**config.mk**
```make
export PLATFORM = asap7
export DESIGN_NAME = demux1x4_tdm_flat
export DESIGN_NICKNAME = d
export VERILOG_FILES = /design/src/rtl/demux1x4_tdm_if.sv /design/src/rtl/demux1x4_tdm.sv /design/src/flat_wrapper.sv
export SDC_FILE = /design/constraint.sdc
export NUM_CORES = 1
export LEC_CHECK = 0
export ABC_AREA = 1
export ABC_CLOCK_PERIOD_IN_PS = 310
export BUFFER_PORTS_ARGS = -buffer_cell BUFx2_ASAP7_75t_R
export CAP_MARGIN = 0
export CELL_PAD_IN_SITES_DETAIL_PLACEMENT = 2
export CELL_PAD_IN_SITES_GLOBAL_PLACEMENT = 2
export CORE_UTILIZATION = 33
export CORNER = WC
export DETAILED_ROUTE_END_ITERATION = 6
export GPL_TIMING_DRIVEN = 0
export HOLD_SLACK_MARGIN = 12.0
export PLACE_DENSITY = 0.73
export SYNTH_ARGS = -nofsm -noshare
export SYNTH_HDL_FRONTEND = slang
export SYNTH_SLANG_ARGS = --single-unit
```
**constraint.sdc**
```tcl
# times in ps, capacitances in fF
create_clock -name clk -period 310 [get_ports clk]
set_clock_uncertainty 20 [all_clocks]
set_input_delay 31 -clock clk [delete_from_list [all_inputs] [get_ports clk]]
set_output_delay 31 -clock clk [all_outputs]
set_load 1 [all_outputs]
```
**src/rtl/demux1x4_tdm_if.sv**
```systemverilog
// demux1x4_tdm_if: bundles the serial slot input and the parallel frame
// output of the 1:4 TDM demultiplexer.
//   en, sync, din          : serial side, driven by the master
//   dout, frame_valid, sel : frame side, driven by the slave (demux)
//   locked, sync_err,
//   err_cnt                : alignment status, driven by the slave
interface demux1x4_tdm_if #(
  parameter int unsigned W = 1
);
  logic           en;
  logic           sync;
  logic [W-1:0]   din;
  logic [4*W-1:0] dout;
  logic           frame_valid;
  logic [1:0]     sel;
  logic           locked;
  logic           sync_err;
  logic [3:0]     err_cnt;

  modport master (
    output en, sync, din,
    input  dout, frame_valid, sel, locked, sync_err, err_cnt
  );

  modport slave (
    input  en, sync, din,
    output dout, frame_valid, sel, locked, sync_err, err_cnt
  );
endinterface

```
**src/rtl/demux1x4_tdm.sv**
```systemverilog
// demux1x4_tdm: receive end of a 4:1 slot-multiplexed link. Aligns to the
// frame marker, collects slots 0..3 into shadow registers and publishes
// each complete frame on dout with a one-cycle frame_valid strobe.
// Ports:
//   clk : rising-edge clock
//   rst : asynchronous active-high reset
//   bus : slave side of demux1x4_tdm_if (en/sync/din in; dout,
//         frame_valid, sel, locked, sync_err, err_cnt out, all registered)
module demux1x4_tdm #(
  parameter int unsigned W = 1
) (
  input  logic           clk,
  input  logic           rst,
  demux1x4_tdm_if.slave  bus
);

  localparam int unsigned SLOTS   = 4;
  localparam int unsigned CNT_W   = 4;
  localparam logic [CNT_W-1:0] CNT_MAX = '1;

  typedef enum logic {
    HUNT,
    LOCKED
  } state_t;

  state_t               state_q, state_d;
  logic [1:0]           sel_q, sel_d;
  logic [W-1:0]         sh_q [3];
  logic [W-1:0]         sh_d [3];
  logic [SLOTS*W-1:0]   dout_q, dout_d;
  logic                 fv_q, fv_d;
  logic                 se_q, se_d;
  logic                 locked_q, locked_d;
  logic [CNT_W-1:0]     cnt_q, cnt_d;

  // State and output registers
  always_ff @(posedge clk or posedge rst) begin
    if (rst) begin
      state_q  <= HUNT;
      sel_q    <= 2'd0;
      for (int i = 0; i < 3; i++) sh_q[i] <= '0;
      dout_q   <= '0;
      fv_q     <= 1'b0;
      se_q     <= 1'b0;
      locked_q <= 1'b0;
      cnt_q    <= '0;
    end else begin
      state_q  <= state_d;
      sel_q    <= sel_d;
      for (int i = 0; i < 3; i++) sh_q[i] <= sh_d[i];
      dout_q   <= dout_d;
      fv_q     <= fv_d;
      se_q     <= se_d;
      locked_q <= locked_d;
      cnt_q    <= cnt_d;
    end
  end

  // Next-state: alignment, slot storage and frame completion
  always_comb begin
    state_d = state_q;
    sel_d   = sel_q;
    for (int i = 0; i < 3; i++) sh_d[i] = sh_q[i];
    dout_d  = dout_q;
    fv_d    = 1'b0;
    se_d    = 1'b0;
    cnt_d   = cnt_q;

    unique case (state_q)
      HUNT: begin
        if (bus.en && bus.sync) begin
          sh_d[0] = bus.din;
          sel_d   = 2'd1;
          state_d = LOCKED;
        end
      end
      LOCKED: begin
        if (bus.en) begin
          if (bus.sync && (sel_q != 2'd0)) begin
            // Misplaced marker: drop the partial frame and realign here
            sh_d[0] = bus.din;
            sel_d   = 2'd1;
            se_d    = 1'b1;
            if (cnt_q != CNT_MAX) cnt_d = cnt_q + CNT_W'(1);
          end else begin
            unique case (sel_q)
              2'd0: sh_d[0] = bus.din;
              2'd1: sh_d[1] = bus.din;
              2'd2: sh_d[2] = bus.din;
              2'd3: begin
                dout_d = {bus.din, sh_q[2], sh_q[1], sh_q[0]};
                fv_d   = 1'b1;
              end
            endcase
            sel_d = sel_q + 2'd1;
          end
        end
      end
      default: state_d = HUNT;
    endcase

    locked_d = (state_d == LOCKED);
  end

  assign bus.dout        = dout_q;
  assign bus.frame_valid = fv_q;
  assign bus.sel         = sel_q;
  assign bus.locked      = locked_q;
  assign bus.sync_err    = se_q;
  assign bus.err_cnt     = cnt_q;

endmodule

```
**src/flat_wrapper.sv**
```systemverilog
// flat-port wrapper written by rule: the top's interface ports become plain ports
module demux1x4_tdm_flat 
#(
  parameter int unsigned W = 1
)
  (clk, rst, bus_en, bus_sync, bus_din, bus_dout, bus_frame_valid, bus_sel, bus_locked, bus_sync_err, bus_err_cnt);
  demux1x4_tdm_if #(.W(W)) bus_i ();
  input  logic clk;
  input  logic rst;
  input wire logic [$bits(bus_i.en)-1:0] bus_en;
  input wire logic [$bits(bus_i.sync)-1:0] bus_sync;
  input wire logic [$bits(bus_i.din)-1:0] bus_din;
  output wire logic [$bits(bus_i.dout)-1:0] bus_dout;
  output wire logic [$bits(bus_i.frame_valid)-1:0] bus_frame_valid;
  output wire logic [$bits(bus_i.sel)-1:0] bus_sel;
  output wire logic [$bits(bus_i.locked)-1:0] bus_locked;
  output wire logic [$bits(bus_i.sync_err)-1:0] bus_sync_err;
  output wire logic [$bits(bus_i.err_cnt)-1:0] bus_err_cnt;
  assign bus_i.en = bus_en;
  assign bus_i.sync = bus_sync;
  assign bus_i.din = bus_din;
  assign bus_dout = bus_i.dout;
  assign bus_frame_valid = bus_i.frame_valid;
  assign bus_sel = bus_i.sel;
  assign bus_locked = bus_i.locked;
  assign bus_sync_err = bus_i.sync_err;
  assign bus_err_cnt = bus_i.err_cnt;
  demux1x4_tdm #(.W(W)) u_core (.clk(clk), .rst(rst), .bus(bus_i));
endmodule
```
**asap7_excerpts/config.mk**
```make
# From asap7/config.mk (excerpt)
# The design's config.mk overrides what is set with ?=.
export DONT_USE_CELLS          = *x1p*_ASAP7* *xp*_ASAP7*
export DONT_USE_CELLS          += SDF* ICG*
export IO_PLACER_H             ?= M4
export IO_PLACER_V             ?= M5
export PLACE_DENSITY ?= 0.60
export MIN_ROUTING_LAYER       ?= M2
export MIN_CLK_ROUTING_LAYER   ?= M4
export MAX_ROUTING_LAYER       ?= M7
```
**asap7_excerpts/tech.lef**
```lef
# From asap7/lef/asap7_tech_1x_201209.lef (excerpt)
LAYER M2
  TYPE ROUTING ;
  DIRECTION HORIZONTAL ;
  WIDTH 0.018 ;
  PITCH 0.045 0.036 ;
END M2
LAYER M3
  TYPE ROUTING ;
  DIRECTION VERTICAL ;
  PITCH 0.036 ;
  WIDTH 0.018 ;
END M3
LAYER M4
  TYPE ROUTING ;
  DIRECTION HORIZONTAL ;
  PITCH 0.048 ;
  WIDTH 0.024 ;
END M4
LAYER M5
  TYPE ROUTING ;
  DIRECTION VERTICAL ;
  PITCH 0.048 ;
  WIDTH 0.024 ;
END M5
LAYER M6
  TYPE ROUTING ;
  DIRECTION HORIZONTAL ;
  PITCH 0.064 ;
  WIDTH 0.032 ;
END M6
LAYER M7
  TYPE ROUTING ;
  DIRECTION VERTICAL ;
  PITCH 0.064 ;
  WIDTH 0.032 ;
  TYPE ROUTING ;
  DIRECTION VERTICAL ;
END M7
# From asap7/lef/asap7sc7p5t_28_R_1x_220121a.lef (excerpt)
SITE asap7sc7p5t
  CLASS CORE ;
  SIZE 0.054 BY 0.270 ;
END asap7sc7p5t
```
**asap7_excerpts/setRC.tcl**
```tcl
# From asap7/setRC.tcl (excerpt)
# Resistance in kohm and capacitance in fF, per um of wire. Final timing uses extracted values instead.
set_layer_rc -layer M2 -resistance 4.62311E-02 -capacitance 1.84542E-01
set_layer_rc -layer M3 -resistance 3.63251E-02 -capacitance 1.53955E-01
set_layer_rc -layer M4 -resistance 2.03083E-02 -capacitance 1.89434E-01
set_layer_rc -layer M5 -resistance 1.93005E-02 -capacitance 1.71593E-01
set_layer_rc -layer M6 -resistance 1.18619E-02 -capacitance 1.76146E-01
set_layer_rc -layer M7 -resistance 1.25311E-02 -capacitance 1.47030E-01
set_wire_rc -signal -resistance 3.23151E-02 -capacitance 1.73323E-01
set_wire_rc -clock -resistance 5.13971E-02 -capacitance 1.44549E-01
```
**asap7_excerpts/cells.lib**
```liberty
/* An excerpt, not the whole library; the values are those that the flow read. Cells: for some kinds
   of gate, the type with the most total area after synthesis of the first run. Some cells of the
   worst setup path after layout of the first run are included. Some of that path's arcs have their
   delay table, in full. All files have the units and conditions of the first. Everything else is
   left out. */
/* asap7/lib/NLDM/asap7sc7p5t_INVBUF_RVT_SS_nldm_220122.lib.gz */
library (asap7sc7p5t_INVBUF_RVT_SS_nldm_211120) {
  delay_model : table_lookup;
  capacitive_load_unit (1,ff);
  leakage_power_unit : "1pW";
  time_unit : "1ps";
  voltage_unit : "1V";
  nom_temperature : 100;
  nom_voltage : 0.63;
  operating_conditions (PVT_0P63V_100C) {
    process : 1;
    temperature : 100;
    voltage : 0.63;
  }
  lu_table_template (delay_template_7x7_x1) {
    variable_1 : input_net_transition;
    variable_2 : total_output_net_capacitance;
  }
  cell (BUFx6f_ASAP7_75t_R) {
    area : 0.1458;
    pin (Y) {
      direction : output;
      function : "A";
      timing () {
        related_pin : "A";
        timing_sense : positive_unate;
        timing_type : combinational;
        cell_fall (delay_template_7x7_x1) {
          index_1 ("5, 10, 20, 40, 80, 160, 320");
          index_2 ("2.88, 5.76, 11.52, 23.04, 46.08, 92.16, 184.32");
          values ( \
            "23.4347, 26.8166, 32.4494, 42.4492, 61.4884, 99.0754, 174.014", \
            "25.3251, 28.6431, 34.2268, 44.2316, 63.2571, 100.827, 175.808", \
            "28.8082, 32.1925, 37.8381, 47.8333, 66.8814, 104.484, 179.415", \
            "35.6888, 39.0962, 44.7122, 54.6717, 73.7153, 111.175, 186.126", \
            "45.8207, 49.4843, 55.4354, 65.6246, 84.6795, 122.125, 197.015", \
            "59.1864, 63.2342, 69.599, 80.1976, 99.4632, 136.81, 211.456", \
            "76.2117, 80.7925, 87.8708, 99.0524, 118.571, 156.154, 230.7" \
          );
        }
      }
    }
    pin (A) {
      direction : input;
      capacitance : 1.11924;
      rise_capacitance : 1.11924;
      fall_capacitance : 1.11802;
    }
  }
  cell (INVx1_ASAP7_75t_R) {
    area : 0.04374;
    leakage_power () {
      value : 707.158;
    }
    pin (Y) {
      direction : output;
      function : "!A";
    }
    pin (A) {
      direction : input;
      capacitance : 0.578766;
      rise_capacitance : 0.578766;
      fall_capacitance : 0.578112;
    }
  }
}
/* asap7/lib/NLDM/asap7sc7p5t_OA_RVT_SS_nldm_211120.lib.gz */
library (asap7sc7p5t_OA_RVT_SS_nldm_211120) {
  cell (OAI21x1_ASAP7_75t_R) {
    area : 0.11664;
    leakage_power () {
      value : 1909.21;
    }
    pin (Y) {
      direction : output;
      function : "(!A1 * !A2) + (!B)";
    }
    pin (A1) {
      direction : input;
      capacitance : 1.02824;
      rise_capacitance : 1.02824;
      fall_capacitance : 1.01848;
    }
    pin (A2) {
      direction : input;
      capacitance : 0.874367;
      rise_capacitance : 0.874367;
      fall_capacitance : 0.872499;
    }
    pin (B) {
      direction : input;
      capacitance : 1.16756;
      rise_capacitance : 1.16664;
      fall_capacitance : 1.16756;
    }
  }
}
/* asap7/lib/NLDM/asap7sc7p5t_SEQ_RVT_SS_nldm_220123.lib */
library (asap7sc7p5t_SEQ_RVT_SS_nldm_220123) {
  cell (DFFASRHQNx1_ASAP7_75t_R) {
    area : 0.37908;
    leakage_power () {
      value : 4004.39;
    }
    pin (QN) {
      direction : output;
      function : "IQN";
    }
    pin (CLK) {
      direction : input;
      capacitance : 0.433982;
      rise_capacitance : 0.433982;
      fall_capacitance : 0.433396;
    }
    pin (D) {
      direction : input;
      capacitance : 0.527811;
      rise_capacitance : 0.527811;
      fall_capacitance : 0.521693;
    }
    pin (RESETN) {
      direction : input;
      capacitance : 0.704025;
      rise_capacitance : 0.704025;
      fall_capacitance : 0.701066;
    }
    pin (SETN) {
      direction : input;
      capacitance : 1.02641;
      rise_capacitance : 1.02641;
      fall_capacitance : 1.0259;
    }
    ff (IQN,IQNN) {
      clear : "!SETN";
      clocked_on : "CLK";
      next_state : "!D";
      preset : "!RESETN";
    }
  }
}
/* asap7/lib/NLDM/asap7sc7p5t_SIMPLE_RVT_SS_nldm_211120.lib.gz */
library (asap7sc7p5t_SIMPLE_RVT_SS_nldm_211120) {
  lu_table_template (delay_template_7x7_x1) {
    variable_1 : input_net_transition;
    variable_2 : total_output_net_capacitance;
  }
  cell (AND3x1_ASAP7_75t_R) {
    area : 0.08748;
    pin (Y) {
      direction : output;
      function : "(A * B * C)";
      timing () {
        related_pin : "A";
        timing_sense : positive_unate;
        timing_type : combinational;
        cell_rise (delay_template_7x7_x1) {
          index_1 ("5, 10, 20, 40, 80, 160, 320");
          index_2 ("0.72, 1.44, 2.88, 5.76, 11.52, 23.04, 46.08");
          values ( \
            "32.363, 38.2503, 48.4639, 67.4339, 104.471, 178.087, 325.214", \
            "33.5846, 39.4372, 49.68, 68.6199, 105.639, 179.299, 326.463", \
            "36.3848, 42.2546, 52.4902, 71.4648, 108.483, 182.143, 329.266", \
            "42.2451, 48.0964, 58.3239, 77.2968, 114.34, 188.013, 335.146", \
            "51.2541, 57.2655, 67.7861, 86.8712, 123.962, 197.656, 344.785", \
            "64.2065, 70.3738, 81.1003, 100.238, 137.65, 211.459, 358.514", \
            "83.2078, 89.9313, 100.73, 120.083, 157.588, 231.931, 379.383" \
          );
        }
      }
    }
    pin (A) {
      direction : input;
      capacitance : 0.548668;
      rise_capacitance : 0.547046;
      fall_capacitance : 0.548668;
    }
    pin (B) {
      direction : input;
      capacitance : 0.511133;
      rise_capacitance : 0.511133;
      fall_capacitance : 0.501984;
    }
    pin (C) {
      direction : input;
      capacitance : 0.510343;
      rise_capacitance : 0.510343;
      fall_capacitance : 0.499426;
    }
  }
  cell (NAND3x1_ASAP7_75t_R) {
    area : 0.16038;
    leakage_power () {
      value : 1108.92;
    }
    pin (Y) {
      direction : output;
      function : "(!A) + (!B) + (!C)";
    }
    pin (A) {
      direction : input;
      capacitance : 1.2053;
      rise_capacitance : 1.2042;
      fall_capacitance : 1.2053;
    }
    pin (B) {
      direction : input;
      capacitance : 1.17111;
      rise_capacitance : 1.17111;
      fall_capacitance : 1.12726;
    }
    pin (C) {
      direction : input;
      capacitance : 1.11928;
      rise_capacitance : 1.11928;
      fall_capacitance : 1.06684;
    }
  }
}
```
# Yosys cells after proc, flatten, opt, wreduce, memory -nomap -nowiden
# Index checks and enable logic that the tools add are counted.
[op_classes]
addsub = 2
muxes = 21
n_eq_ne = 7
bitwise_logic = 2
n_reduce_logical = 10
[ops]
columns = ["op", "count"]
rows = [
  ["AND reduction 4 bit", 4],
  ["two-way mux 1 bit", 14],
  ["two-way mux 2 bit", 4],
  ["adder 4 x 1 -> 4 bit (second input constant)", 1],
  ["equality test 2 bit (second input constant)", 2],
  ["inequality test 4 bit (second input constant)", 1],
  ["one-hot mux 2 bit (2 select lines)", 1],
  ["two-way mux 3 bit", 1],
  ["inequality test 3 bit (second input constant)", 1],
  ["AND reduction 3 bit", 1],
  ["adder 2 x 1 -> 2 bit (second input constant)", 1],
  ["equality test 2 x 1 -> 1 bit (second input constant)", 1],
  ["logical AND 1 bit", 2],
  ["zero test 2 bit", 1],
  ["inequality test 2 x 1 -> 1 bit (second input constant)", 1],
  ["inequality test 2 bit (second input constant)", 1],
  ["NOT 1 bit", 2],
  ["one-hot mux 1 bit (2 select lines)", 1],
  ["AND reduction 2 bit", 1],
  ["nonzero test 2 bit", 1],
]
[word_totals]
word_cells = 51
regBits = 16

# Longest topological paths before layout
# Gate-level depths: netlist of the first run.
[depth]
ltp_word = 5
ltp_mapped = 6

# Worst setup path after synthesis of the first run
# OpenSTA, ideal clock, no wires.
[synth_timing]
path_kind = "reg-to-reg"
from = "register u_core.sel_q[0], in the netlist u_core.bus.sel[0]"
to = "register u_core.dout_q[0], in the netlist u_core.bus.dout[0]"
arrival_time_ps = 287.2
slack_ps = -35.7
setup_time_ps = 38.5
stages_incl_launch_ff = 5
cell_sequence = "DFFASRHQNx1 NAND2x2 AOI21x1 AND2x4 OAI21x1"
[synth_between]
elab_chain_cells = 4
[synth_rtl]
columns = ["element", "line_no", "source"]
rows = [
  ["start, declared", "demux1x4_tdm.sv:27", "logic [1:0] sel_q, sel_d;"],
  ["start signal, assigned", "demux1x4_tdm.sv:49", "sel_q <= sel_d;"],
  ["nonzero test 2 bit", "demux1x4_tdm.sv:79", "if (bus.sync && (sel_q != 2'd0)) begin"],
  ["logical AND 1 bit", "demux1x4_tdm.sv:79", ""],
  ["NOT 1 bit (no line)", "--", ""],
  ["AND reduction 4 bit (no line) *", "--", ""],
  ["end signal, assigned", "demux1x4_tdm.sv:51", "dout_q <= dout_d;"],
  ["end, declared", "demux1x4_tdm.sv:30", "logic [SLOTS*W-1:0] dout_q, dout_d;"],
]
# Mark *: on every way between the ends. The rest lies on a longest branch, timed or not.
# A chain may end at the register's enable or synchronous reset.

# Worst setup path after layout of the first run
[layout_timing]
from = "register u_core.sel_q[1], in the netlist u_core.bus.sel[1]"
to = "register u_core.fv_q, in the netlist u_core.bus.frame_valid"
[layout_between]
elab_chain_cells = 5
[layout_rtl]
columns = ["element", "line_no", "source"]
rows = [
  ["equality test 2 bit or nonzero test 2 bit (tied branches)", "demux1x4_tdm.sv:86, demux1x4_tdm.sv:79", ""],
  ["two-way mux 1 bit or logical AND 1 bit (tied branches)", "demux1x4_tdm.sv:86, demux1x4_tdm.sv:79", ""],
  ["two-way mux 1 bit *", "demux1x4_tdm.sv:79", ""],
  ["two-way mux 1 bit *", "demux1x4_tdm.sv:78", "if (bus.en) begin"],
  ["two-way mux 1 bit *", "demux1x4_tdm.sv:69", "unique case (state_q)"],
  ["via u_core.fv_d", "demux1x4_tdm.sv:31", "logic fv_q, fv_d;"],
  ["end signal, assigned", "demux1x4_tdm.sv:52", "fv_q <= fv_d;"],
  ["end, declared", "demux1x4_tdm.sv:31", ""],
]
# Mark *: on every way through the listed nets, which the timed path passes. The rest lies on a longest branch.

# Cells and area after synthesis of the first run, for the excerpt's cell types
[synth_cell_usage]
columns = ["cell_type", "count", "total_area_um2"]
rows = [
  ["DFFASRHQNx1", 16, 6.065],
  ["NAND3x1", 10, 1.604],
  ["OAI21x1", 8, 0.933],
  ["INVx1", 15, 0.656],
  ["AND3x1", 3, 0.262],
  ["other types (14)", 40, 3.849],
  ["total", 92, 13.370],
]

# Cell delays on the worst setup path of the routed design of the first run
# With extracted wires. A load is pins plus wire; the timer also models wire resistance, so a delay can differ from the table's value at that load.
[layout_launch]
path_kind = "reg-to-reg"
launch_clk_at_ps = 65.9
[layout_arcs]
columns = ["cell_type", "pins", "edges", "wire_delay_in_ps", "input_transition_ps", "output_load_fF", "arc_delay_ps"]
rows = [
  ["DFFASRHQNx1", "CLK to QN", "rise to fall", 0.0, 48.2, 3.56, 123.3],
  ["BUFx6f", "A to Y", "fall to fall", 0.2, 67.8, 3.42, 43.3],
  ["INVx5", "A to Y", "fall to rise", 0.3, 15.5, 3.97, 13.5],
  ["AND3x1", "A to Y", "rise to rise", 0.2, 16.3, 1.51, 41.6],
  ["BUFx6f", "A to Y", "rise to rise", 0.2, 31.4, 9.65, 37.8],
  ["AND2x4", "A to Y", "rise to rise", 0.4, 30.0, 4.44, 36.7],
]
[layout_capture]
arrival_time_ps = 363.7
required_time_ps = 327.6
slack_ps = -36.0

==> summary.txt, run 1 <==
Synth
  • Synth unique cells: 19
  • Synthesis warning total: 1
  • Compound-cell area share of the yosys netlist: 0.1592
  • XOR/XNOR share of the synthesized area: 0.02399
  • Main combinational cell family by area after synthesis: simple AND/OR/NAND/NOR gates
  • Simple-Gate Fraction of Synth Area: 0.2694
  • Sequential cell area fraction in the yosys report: 0.4537
  • Post-Syn Area: between 10 and 15 sq um
  • Syn avg cell area: ~0.15 sq um
  • Most common cell in the synthesized netlist: DFFASRHQNx1
  • Synth top area cells: DFFASRHQNx1 (45%), NAND3x1 (12%), OAI21x1 (7.0%)
  • Register bit total from synthesis: 16
  • Leading register cell type out of synthesis: DFFASRHQNx1
  • Top cell type by total area after synthesis: DFFASRHQNx1
  • Post-synth top area share: 0.4537
  • Synthesized instance count: slightly above 90
  • FFs w/ async S/R, synth: 1.000
  • Top cells by count, synth: DFFASRHQNx1 (16), INVx1 (15), NAND3x1 (10)
  • Adder-Cell Fraction of Synth Area: 0

GRT
  • Vias in the first global route: ~1000
  • First-pass GRT wire length: ~480 microns
  • GRT Total Usage: 0.05421
  • Largest net degree at the start of global routing: 17
  • Grt ovf: 0

Setup path
  • Reg2Reg Setup Slack: -36 ps
  • Worst path most repeated cell: BUFx6f
  • Crit Path Max Fanout: 5
  • Beginning of the critical path: u_core.bus.sel[1]
  • CP max-delay cell: DFFASRHQNx1
  • FF-to-FF End: u_core.bus.frame_valid
  • CP Capture Type: register
  • CP required: about 330 ps
  • Worst R2R Path Depth: 5
  • Slowest stage delay, CP: between 100 and 150 ps
  • Critical Path, Cell by Cell: BUFx6f, INVx5, AND3x1, BUFx6f, AND2x4
  • Crit Path Category: register to register
  • Worst r2r src: u_core.bus.sel[1]
  • Arrival time worst endpoint: roughly 360 ps
  • CP Launch Type: register

Clocking
  • CTS clk-pin slew, worst paths: a little under 50 ps
  • H-tree lvl count: 1
  • Clk sinks: 16
  • CTS Buffer Depth: 2
  • CTS tree: done
  • Skew-Pair Late Insertion Delay: approximately 66 ps
  • CTS Buf Count: 3
  • CTS root buf: BUFx2

Place
  • Placed cells: between 150 and 200
  • Post-DP HPWL: 187.4 microns
  • GP Congestion: 0.4916
  • Port-buffer cells: 16

Power
  • Peak VDD IR: between 0.003 and 0.004 V
  • P_leak: approximately 0.19 uW
  • Design Power: 222.5 uW
  • Pwr per Cell Area: between 10000 and 15000 nW/um^2

Routing
  • Routed M2 length: 119 microns
  • WL M4: about 18 microns
  • Final wirelength: 313 microns
  • Residual DRC: 0
  • DR pass1 iterations: 2
  • Vias: roughly 990
  • Post-DRT Antenna Nets: 0
  • M3 WL: roughly 170 microns
  • Initial drt markers: 6
  • Highest metal layer with signal wires: M5
  • Post-DR vias/cell: between 4 and 5
  • Drt wl/cell: between 1.5 and 2 microns

Layout
  • Syn-to-layout area delta: 50.27%
  • Filler cell count in the final layout: between 200 and 300
  • Ant. Diodes: 0
  • Fin cells: about 200
  • Util after Layout: 0.5121
  • Share of layout cells above drive strength 1: 0.4679
  • Nets: between 150 and 200

Outcome
  • Failing checks: setup timing
  • Outcome: complete, but fails checks

Timing
  • Final WS setup: -36.04 ps
  • Final min period: about 350 ps
  • Slew of the pin with the lowest slew margin: 212.8 ps
  • Fin crit share: 1.116
  • Final hold vios: 0
  • RSZ-0062 raised after global routing: yes
  • Final setup viols: 15
  • WHS: about 17 ps
  • Worst slew margin: 0.3349
  • Achievable Freq: roughly 2.9 GHz
  • Max Transition Viols Final: 0

Die
  • Initial Utilization: 0.3408
  • Die width: roughly 8.4 microns
  • Core Area: 39.23 sq um
  • Die height: roughly 8.4 microns
  • DIE AREA: ~70 sq um
  • # rows: 23
  • I/O pins: 18

Worst hold path
  • Worst hold path type: input pin to asynchronous set/reset pin

Job
  • Max cap viols: 0
[timing repair]
action	CTS	global route
resized for setup	14	7
endpoints found under the setup margin	16	19
pin swaps	12	10
hold buffers	7	0
setup buffers	12	11
hold endpoints to repair	22	0
[cell families (layout without fill, tap and decap cells)]
group	count (synthesis)	in the layout
AOI/OAI and AO/OA	20	20
other	1	16
buffers and inverters	23	72
xor gates and xnor gates	2	2
and+or+nand+nor	30	30
DFF	16	16
[layout make-up]
| class | instances | area [sq um] | area share |
|---|---|---|---|
| buffer | 2 | 0.2333 | 0.01161 |
| clock buffer | 4 | 0.3937 | 0.01959 |
| inverter | 21 | 1.108 | 0.05515 |
| multi-input combinational | 52 | 6.619 | 0.3295 |
| sequential | 16 | 6.065 | 0.3019 |
| tap | 46 | 1.341 | 0.06676 |
| tie | 16 | 0.6998 | 0.03483 |
| timing repair buffer | 45 | 3.630 | 0.1807 |
[routing by layer]
metal | track usage | vias to the layer above
M7 | 0 | -
M6 | 0 | 0
M5 | 0.01017 | 0
M4 | 0.01754 | 9
M3 | 0.1191 | 32
M2 | 0.1155 | 557
M1 | - | 394
[where the power goes]
part / internal [uW] / switching (uW) / total [uW]
registers: 65.9 / 13.7 / 79.6
logic: 54.0 / 56.5 / 111
clock network: 16.2 / 16.1 / 32.3
[flip-flops by register name (all words and copies together) (netlist names)]
register / cells
u_core.bus.dout: 4
u_core.bus.err_cnt: 4
u_core.sh_q: 3
u_core.bus.sel: 2
u_core.bus.frame_valid: 1
u_core.bus.sync_err: 1
u_core.state_q: 1
[placed cells by master, fill, tap and decap left out, drive strengths merged]
master,n
AND2,1
AND3,3
AO21,6
AOI21,4
BUF,51
DFFASRHQN,16
INV,21
NAND2,9
NAND3,10
NOR2,6
NOR3,1
OA21,2
OAI21,8
TIEHI,16
XOR2,2
[worst max-delay path by stage]
stage | slack [ps] | depth (start not counted) | to
2_1_floorplan | -35 | 4 | u_core.bus.dout[0]
3_3_place_gp | -52 | 4 | u_core.bus.dout[1]
3_5_place_dp | -55 | 4 | u_core.bus.dout[0]
4_1_cts | -32 | 5 | u_core.bus.frame_valid
5_1_grt | -43 | 5 | u_core.sh_q[1]
6_report | -36 | 5 | u_core.bus.frame_valid
[critical path, delay by kind of cell, from the launching register on]
family | cells | cell delay, ps
simple gates | 2 | 78
buf+inv | 3 | 95
flops | 1 | 123
[metrics by stage]
step / worst slack (ps) / area [sq um] / TNS [ps]
final: -36.04 / 20.09 / -313.4
after global routing: -42.92 / 20.09 / -465.8
after CTS: -31.96 / 19.16 / -240.9
after global placement: -52.15 / 16.53 / -349.6
after detailed placement: -54.88 / 16.53 / -394.4
after floorplan: -35.40 / 14.03 / -215.2
Note: power is estimated with default switching activity, not from simulation.
==> inputs of run 2 (changes only) <==
--- a/config.mk
+++ b/config.mk
@@ -5,18 +5,17 @@
 export SDC_FILE = /design/constraint.sdc
 export NUM_CORES = 1
 export LEC_CHECK = 0
-export ABC_AREA = 1
 export ABC_CLOCK_PERIOD_IN_PS = 310
 export BUFFER_PORTS_ARGS = -buffer_cell BUFx2_ASAP7_75t_R
 export CAP_MARGIN = 0
 export CELL_PAD_IN_SITES_DETAIL_PLACEMENT = 2
 export CELL_PAD_IN_SITES_GLOBAL_PLACEMENT = 2
-export CORE_UTILIZATION = 33
+export CORE_UTILIZATION = 31
 export CORNER = WC
 export DETAILED_ROUTE_END_ITERATION = 6
 export GPL_TIMING_DRIVEN = 0
 export HOLD_SLACK_MARGIN = 12.0
-export PLACE_DENSITY = 0.73
+export PLACE_DENSITY = 0.71
 export SYNTH_ARGS = -nofsm -noshare
 export SYNTH_HDL_FRONTEND = slang
 export SYNTH_SLANG_ARGS = --single-unit
==> summary.txt, run 2 <==
Setup path
  • CP max-delay cell: DFFASRHQNx1
  • Critical Path, Cell by Cell: AND2x4, OR3x2, OR5x1, OA21x2
  • Slowest stage delay, CP: around 120 ps
  • Stages on worst setup path: 4
  • CP Launch Type: register
  • CP top delay family: simple AND/OR/NAND/NOR gates
  • Crit Path Category: register to register
  • Reg2Reg Setup Slack: -38 ps
  • Worst R2R Path Depth: 4
  • CP Capture Type: register
  • Buf/Inv on CP: 0
  • Crit Path Max Fanout: 6
  • CP required: 352 ps
  • Arrival time worst endpoint: 391 ps

Clocking
  • CTS root buf: BUFx2
  • Skew-Pair Late Insertion Delay: 65 ps
  • CTS clk-pin slew, worst paths: around 42 ps
  • Clk sinks: 16
  • CTS Buf Count: 3
  • CTS tree: done
  • CTS Buffer Depth: 2
  • H-tree lvl count: 1

Die
  • DIE AREA: about 64 sq um
  • Die height: between 7 and 8 microns
  • # rows: 21
  • Die width: ~8.0 microns
  • I/O pins: 18
  • Initial Utilization: 0.3303
  • Core Area: approximately 34 sq um

Place
  • Post-DP HPWL: between 150 and 200 microns
  • DP Area: 14.26 sq um
  • Port-buffer cells: 17
  • Placed cells: 152
  • Setup slack at placement: -65.24 ps
  • GP Congestion: about 0.47

Synth
  • XOR/XNOR share of the synthesized area: 0
  • Synth top area cells: DFFASRHQNx1 (55%), OA21x2 (8.3%), INVx1 (7.5%)
  • Post-synth top area share: 0.5452
  • Main combinational cell family by area after synthesis: simple AND/OR/NAND/NOR gates
  • Most common cell in the synthesized netlist: INVx1
  • Register bit total from synthesis: 16
  • Syn avg cell area: approximately 0.14 sq um
  • Top cells by count, synth: INVx1 (19), DFFASRHQNx1 (16), OA21x2 (9)
  • Simple-Gate Fraction of Synth Area: 0.2071
  • Synthesized instance count: 78
  • Synth unique cells: 20
  • Leading register cell type out of synthesis: DFFASRHQNx1
  • Top cell type by total area after synthesis: DFFASRHQNx1
  • Adder-Cell Fraction of Synth Area: 0
  • Sequential cell area fraction in the yosys report: 0.5452
  • FFs w/ async S/R, synth: 1.000
  • Synthesis warning total: 1
  • Compound-cell area share of the yosys netlist: 0.1638
  • Post-Syn Area: about 11 sq um

Outcome
  • Outcome: complete, but fails checks
  • Failing checks: setup timing

Layout
  • Nets: roughly 140
  • Syn-to-layout area delta: 48.09%
  • Commonest cells after routing, fill and taps aside: BUFx2 (36), INVx1 (18), DFFASRHQNx1 (16), TIEHIx1 (16), OA21x2 (9)
  • Fin area: about 16 sq um
  • Share of layout cells above drive strength 1: 0.4741
  • Ant. Diodes: 0
  • Fin cells: approximately 180
  • Most common cell after layout, fill and taps aside: BUFx2

GRT
  • GRT Total Usage: 0.04884
  • Largest net degree at the start of global routing: 17
  • Grt ovf: 0
  • First-pass GRT wire length: 387 microns
  • Vias in the first global route: 852

Routing
  • Drt wl/cell: 1.339 microns
  • M3 WL: about 120 microns
  • WL M4: between 10 and 15 microns
  • Routed M2 length: ~97 microns
  • Residual DRC: 0
  • Final wirelength: around 240 microns
  • Initial drt markers: 5
  • Post-DRT Antenna Nets: 0
  • Post-DR vias/cell: a little under 5
  • DR pass1 iterations: 2
  • Vias: roughly 850

Job
  • Max cap viols: 0

Timing
  • Final min period: about 350 ps
  • Slew of the pin with the lowest slew margin: 213.8 ps
  • RSZ-0062 raised after global routing: yes
  • Final hold vios: 0
  • Achievable Freq: 2.872 GHz
  • Final setup viols: 17
  • WHS: roughly 16 ps
  • Final WS setup: -38.25 ps
  • Worst slew margin: 0.3320
  • Fin crit share: 1.123
  • Max Transition Viols Final: 0

Power
  • Design Power: about 180 uW
  • P_leak: around 0.17 uW
  • Peak VDD IR: approximately 0.0022 V
  • Pwr per Cell Area: 10950 nW/um^2

Worst hold path
  • Cell depth of the worst hold path: 4
  • Worst hold path type: input pin to register
## run 2: tightest hold or removal path: stages
cell and delay [ps]:
BUFx2 19, BUFx2 34, OA21x2 32, OAI21x1 12
## run 2: timing repair
item / CTS / global route
hold buffers: 7 / 0
setup buffers: 11 / 3
hold endpoints to repair: 23 / 0
setup endpoints to repair: 19 / 18
resized for setup: 8 / 0
pin swaps: 4 / 2
## run 2: logic make-up after synthesis
group	after synthesis
flops	16
simple gates	23
other cells	1
compound gates	18
buf+inv	20
## run 2: power breakdown
group	internal, uW	total, uW	switching [uW]
clock	16.2	31.1	14.8
sequential	65.9	73.5	7.55
combinational	40.7	75.8	34.9
total	123	180	57.3
## run 2: area by class of cell
| cell class | count | area (sq um) |
|---|---|---|
| fill | 242 | 17.20 |
| sequential | 16 | 6.065 |
| multi-input combinational | 41 | 4.141 |
| timing repair buffer | 38 | 3.018 |
| tap | 42 | 1.225 |
| inverter | 20 | 0.9331 |
| tie | 16 | 0.6998 |
| clock buffer | 4 | 0.3937 |
## run 2: final timing paths
check,from,endpoint
worst min-delay path,bus_en,u_core.bus.sel[1]
min in group asynchronous,rst,u_core.bus.err_cnt[2]
worst max-delay path,u_core.bus.sel[0],u_core.bus.err_cnt[2]
max in group asynchronous,rst,u_core.bus.sel[1]
worst max register to register,u_core.bus.sel[0],u_core.bus.err_cnt[2]
worst min register to register,u_core.sh_q[0],u_core.bus.dout[2]
## run 2: routing by layer
metal | share of wire | track usage
M3 | 0.49 | 0.09405
M2 | 0.41 | 0.09960
M7 | 0 | 0
M5 | 0.042 | 0.03121
M6 | 0 | 0
M4 | 0.055 | 0.01648
## run 2: stage by stage
stage / setup TNS [ps] / utilization
2_1_floorplan: -272.4 / -
3_3_place_gp: -419.9 / 0.4234
3_5_place_dp: -453.8 / 0.4234
4_1_cts: -320.4 / 0.4827
5_1_grt: -479.6 / 0.4892
6_report: -331.2 / 0.4892
==> inputs of run 3 (changes only) <==
--- a/config.mk
+++ b/config.mk
@@ -10,6 +10,7 @@
 export CAP_MARGIN = 0
 export CELL_PAD_IN_SITES_DETAIL_PLACEMENT = 2
 export CELL_PAD_IN_SITES_GLOBAL_PLACEMENT = 2
+export CORE_ASPECT_RATIO = 1.2
 export CORE_UTILIZATION = 31
 export CORNER = WC
 export DETAILED_ROUTE_END_ITERATION = 6
@@ -19,3 +20,4 @@
 export SYNTH_ARGS = -nofsm -noshare
 export SYNTH_HDL_FRONTEND = slang
 export SYNTH_SLANG_ARGS = --single-unit
+export TNS_END_PERCENT = 30
==> summary.txt, run 3 (synthesis results as in run 2) <==
Setup path
  • Arrival time worst endpoint: 390 ps
  • CP max-delay cell: DFFASRHQNx1
  • Critical Path, Cell by Cell: AND2x4, OR3x2, OR5x1, OA21x2
  • Crit Path Max Fanout: 6
  • Crit Path Category: register to register
  • CP Launch Type: register
  • CP Capture Type: register
  • CP required: roughly 350 ps
  • Slowest stage delay, CP: around 110 ps

Timing
  • Final hold vios: 0
  • RSZ-0062 raised after global routing: yes
  • Final setup viols: 17
  • Achievable Freq: 2.846 GHz
  • Worst slew margin: 0.3560
  • Final min period: 351.3 ps
  • Max Transition Viols Final: 0
  • Fin crit share: 1.133
  • Final WS setup: -41.31 ps
  • Slew of the pin with the lowest slew margin: between 200 and 250 ps

Routing
  • WL M4: between 15 and 20 microns
  • DR pass1 iterations: 2
  • Vias: about 830
  • Routed M2 length: about 87 microns
  • Residual DRC: 0
  • Initial drt markers: 14
  • M3 WL: about 120 microns
  • Post-DRT Antenna Nets: 0
  • Final wirelength: roughly 240 microns
  • Post-DR vias/cell: between 4 and 5
  • Drt wl/cell: 1.341 microns

Layout
  • Nets: between 100 and 150
  • Share of layout cells above drive strength 1: 0.4609
  • Util after Layout: 0.4596
  • Most common cell after layout, fill and taps aside: BUFx2
  • Filler cell count in the final layout: around 250
  • Syn-to-layout area delta: 44.55%
  • Commonest cells after routing, fill and taps aside: BUFx2 (26), INVx1 (17), DFFASRHQNx1 (16), TIEHIx1 (16)
  • Ant. Diodes: 0

GRT
  • Grt ovf: 0
  • GRT Total Usage: 0.04518
  • Vias in the first global route: just over 800
  • First-pass GRT wire length: 372 microns
  • Largest net degree at the start of global routing: 17

Clocking
  • CTS Buffer Depth: 2
  • CTS Buf Count: 3
  • H-tree lvl count: 1
  • Skew-Pair Late Insertion Delay: between 60 and 70 ps
  • CTS tree: done
  • CTS root buf: BUFx2
  • CTS clk-pin slew, worst paths: 40 ps
  • Clk sinks: 16

Die
  • Core Area: 34.99 sq um
  • Die width: about 7.5 microns
  • # rows: 24
  • Initial Utilization: 0.3179
  • I/O pins: 18
  • DIE AREA: approximately 64 sq um
  • Die height: 8.562 microns

Place
  • Port-buffer cells: 17
  • Post-DP HPWL: 161.2 microns
  • GP Congestion: 0.4842

Worst hold path
  • Worst hold path type: input pin to register

Power
  • Peak VDD IR: between 0.002 and 0.003 V
  • P_leak: around 0.16 uW
  • Design Power: between 150 and 200 uW
  • Pwr per Cell Area: 10370 nW/um^2

Job
  • Max cap viols: 0

Outcome
  • Failing checks: setup timing
  • Outcome: complete, but fails checks
run 3: cell types whose count changed in the layout (fill, tap and decap cells not counted), sizes merged:
cell,change
BUF,-7
run 3: what timing repair did:
action,in CTS,in global routing
endpoints found under the hold margin,22,0
hold buffers,5,0
setup endpoints to repair,18,18
setup buffers,5,5
cloned,0,0
pin swaps,3,2
resized for setup,8,5
run 3: critical path, delay by kind of cell (launching register included):
| family | cells | cell delay [ps] |
|---|---|---|
| simple gates | 3 | 185 |
| compound gates | 1 | 30 |
| flops | 1 | 113 |
run 3: worst paths after layout:
check,from,endpoint,slack (ps),cells after the start
setup / recovery,u_core.bus.sel[0],u_core.bus.err_cnt[2],-41,4
hold / removal,bus_en,u_core.state_q,16,4
setup reg to reg,u_core.bus.sel[0],u_core.bus.err_cnt[2],-41,4
hold reg to reg,u_core.sh_q[0],u_core.bus.dout[2],68,1
max in group asynchronous,rst,u_core.bus.dout[1],204,3
min in group asynchronous,rst,u_core.bus.sync_err,20,3
run 3: final cells by class:
cell class                      count  area (sq um)  share of cell area
Clock buffer                        3        0.2187             0.01360
Inverter                           20        0.9331             0.05802
Multi-Input combinational cell     41         4.301              0.2675
Sequential cell                    16         6.065              0.3772
Tap cell                           48         1.400             0.08704
Tie cell                           16        0.6998             0.04352
Timing Repair Buffer               32         2.464              0.1532
run 3: power by group:
part / leakage [uW] / internal [uW] / switching (uW)
Sequential: 0.0427 / 66.0 / 13.0
Clock: 0.00283 / 7.81 / 13.5
Combinational: 0.111 / 37.7 / 28.5
run 3: through the flow:
stage | instances | hold WS, ps | setup WS [ps] | setup TNS (ps) | instance area (sq um)
after detailed placement | 158 | 60.11 | -66.43 | -464.6 | 14.42
after floorplan | 93 | 19.17 | -50.98 | -276.7 | 11.78
final | 176 | 15.60 | -41.31 | -393.5 | 16.08
after global routing | 176 | 16.72 | -49.10 | -580.6 | 16.08
after global placement | 158 | 59.97 | -64.00 | -428.0 | 14.42
after CTS | 171 | 12.89 | -40.17 | -291.3 | 15.51
run 3: metal layers:
| metal | track usage | part of all wire | vias up |
|---|---|---|---|
| M1 | - | - | 330 |
| M2 | 0.09386 | 0.37 | 453 |
| M3 | 0.09117 | 0.52 | 39 |
| M4 | 0.01708 | 0.076 | 12 |
| M5 | 0.01779 | 0.034 | 0 |
| M6 | 0 | 0 | 0 |
| M7 | 0 | 0 | - |
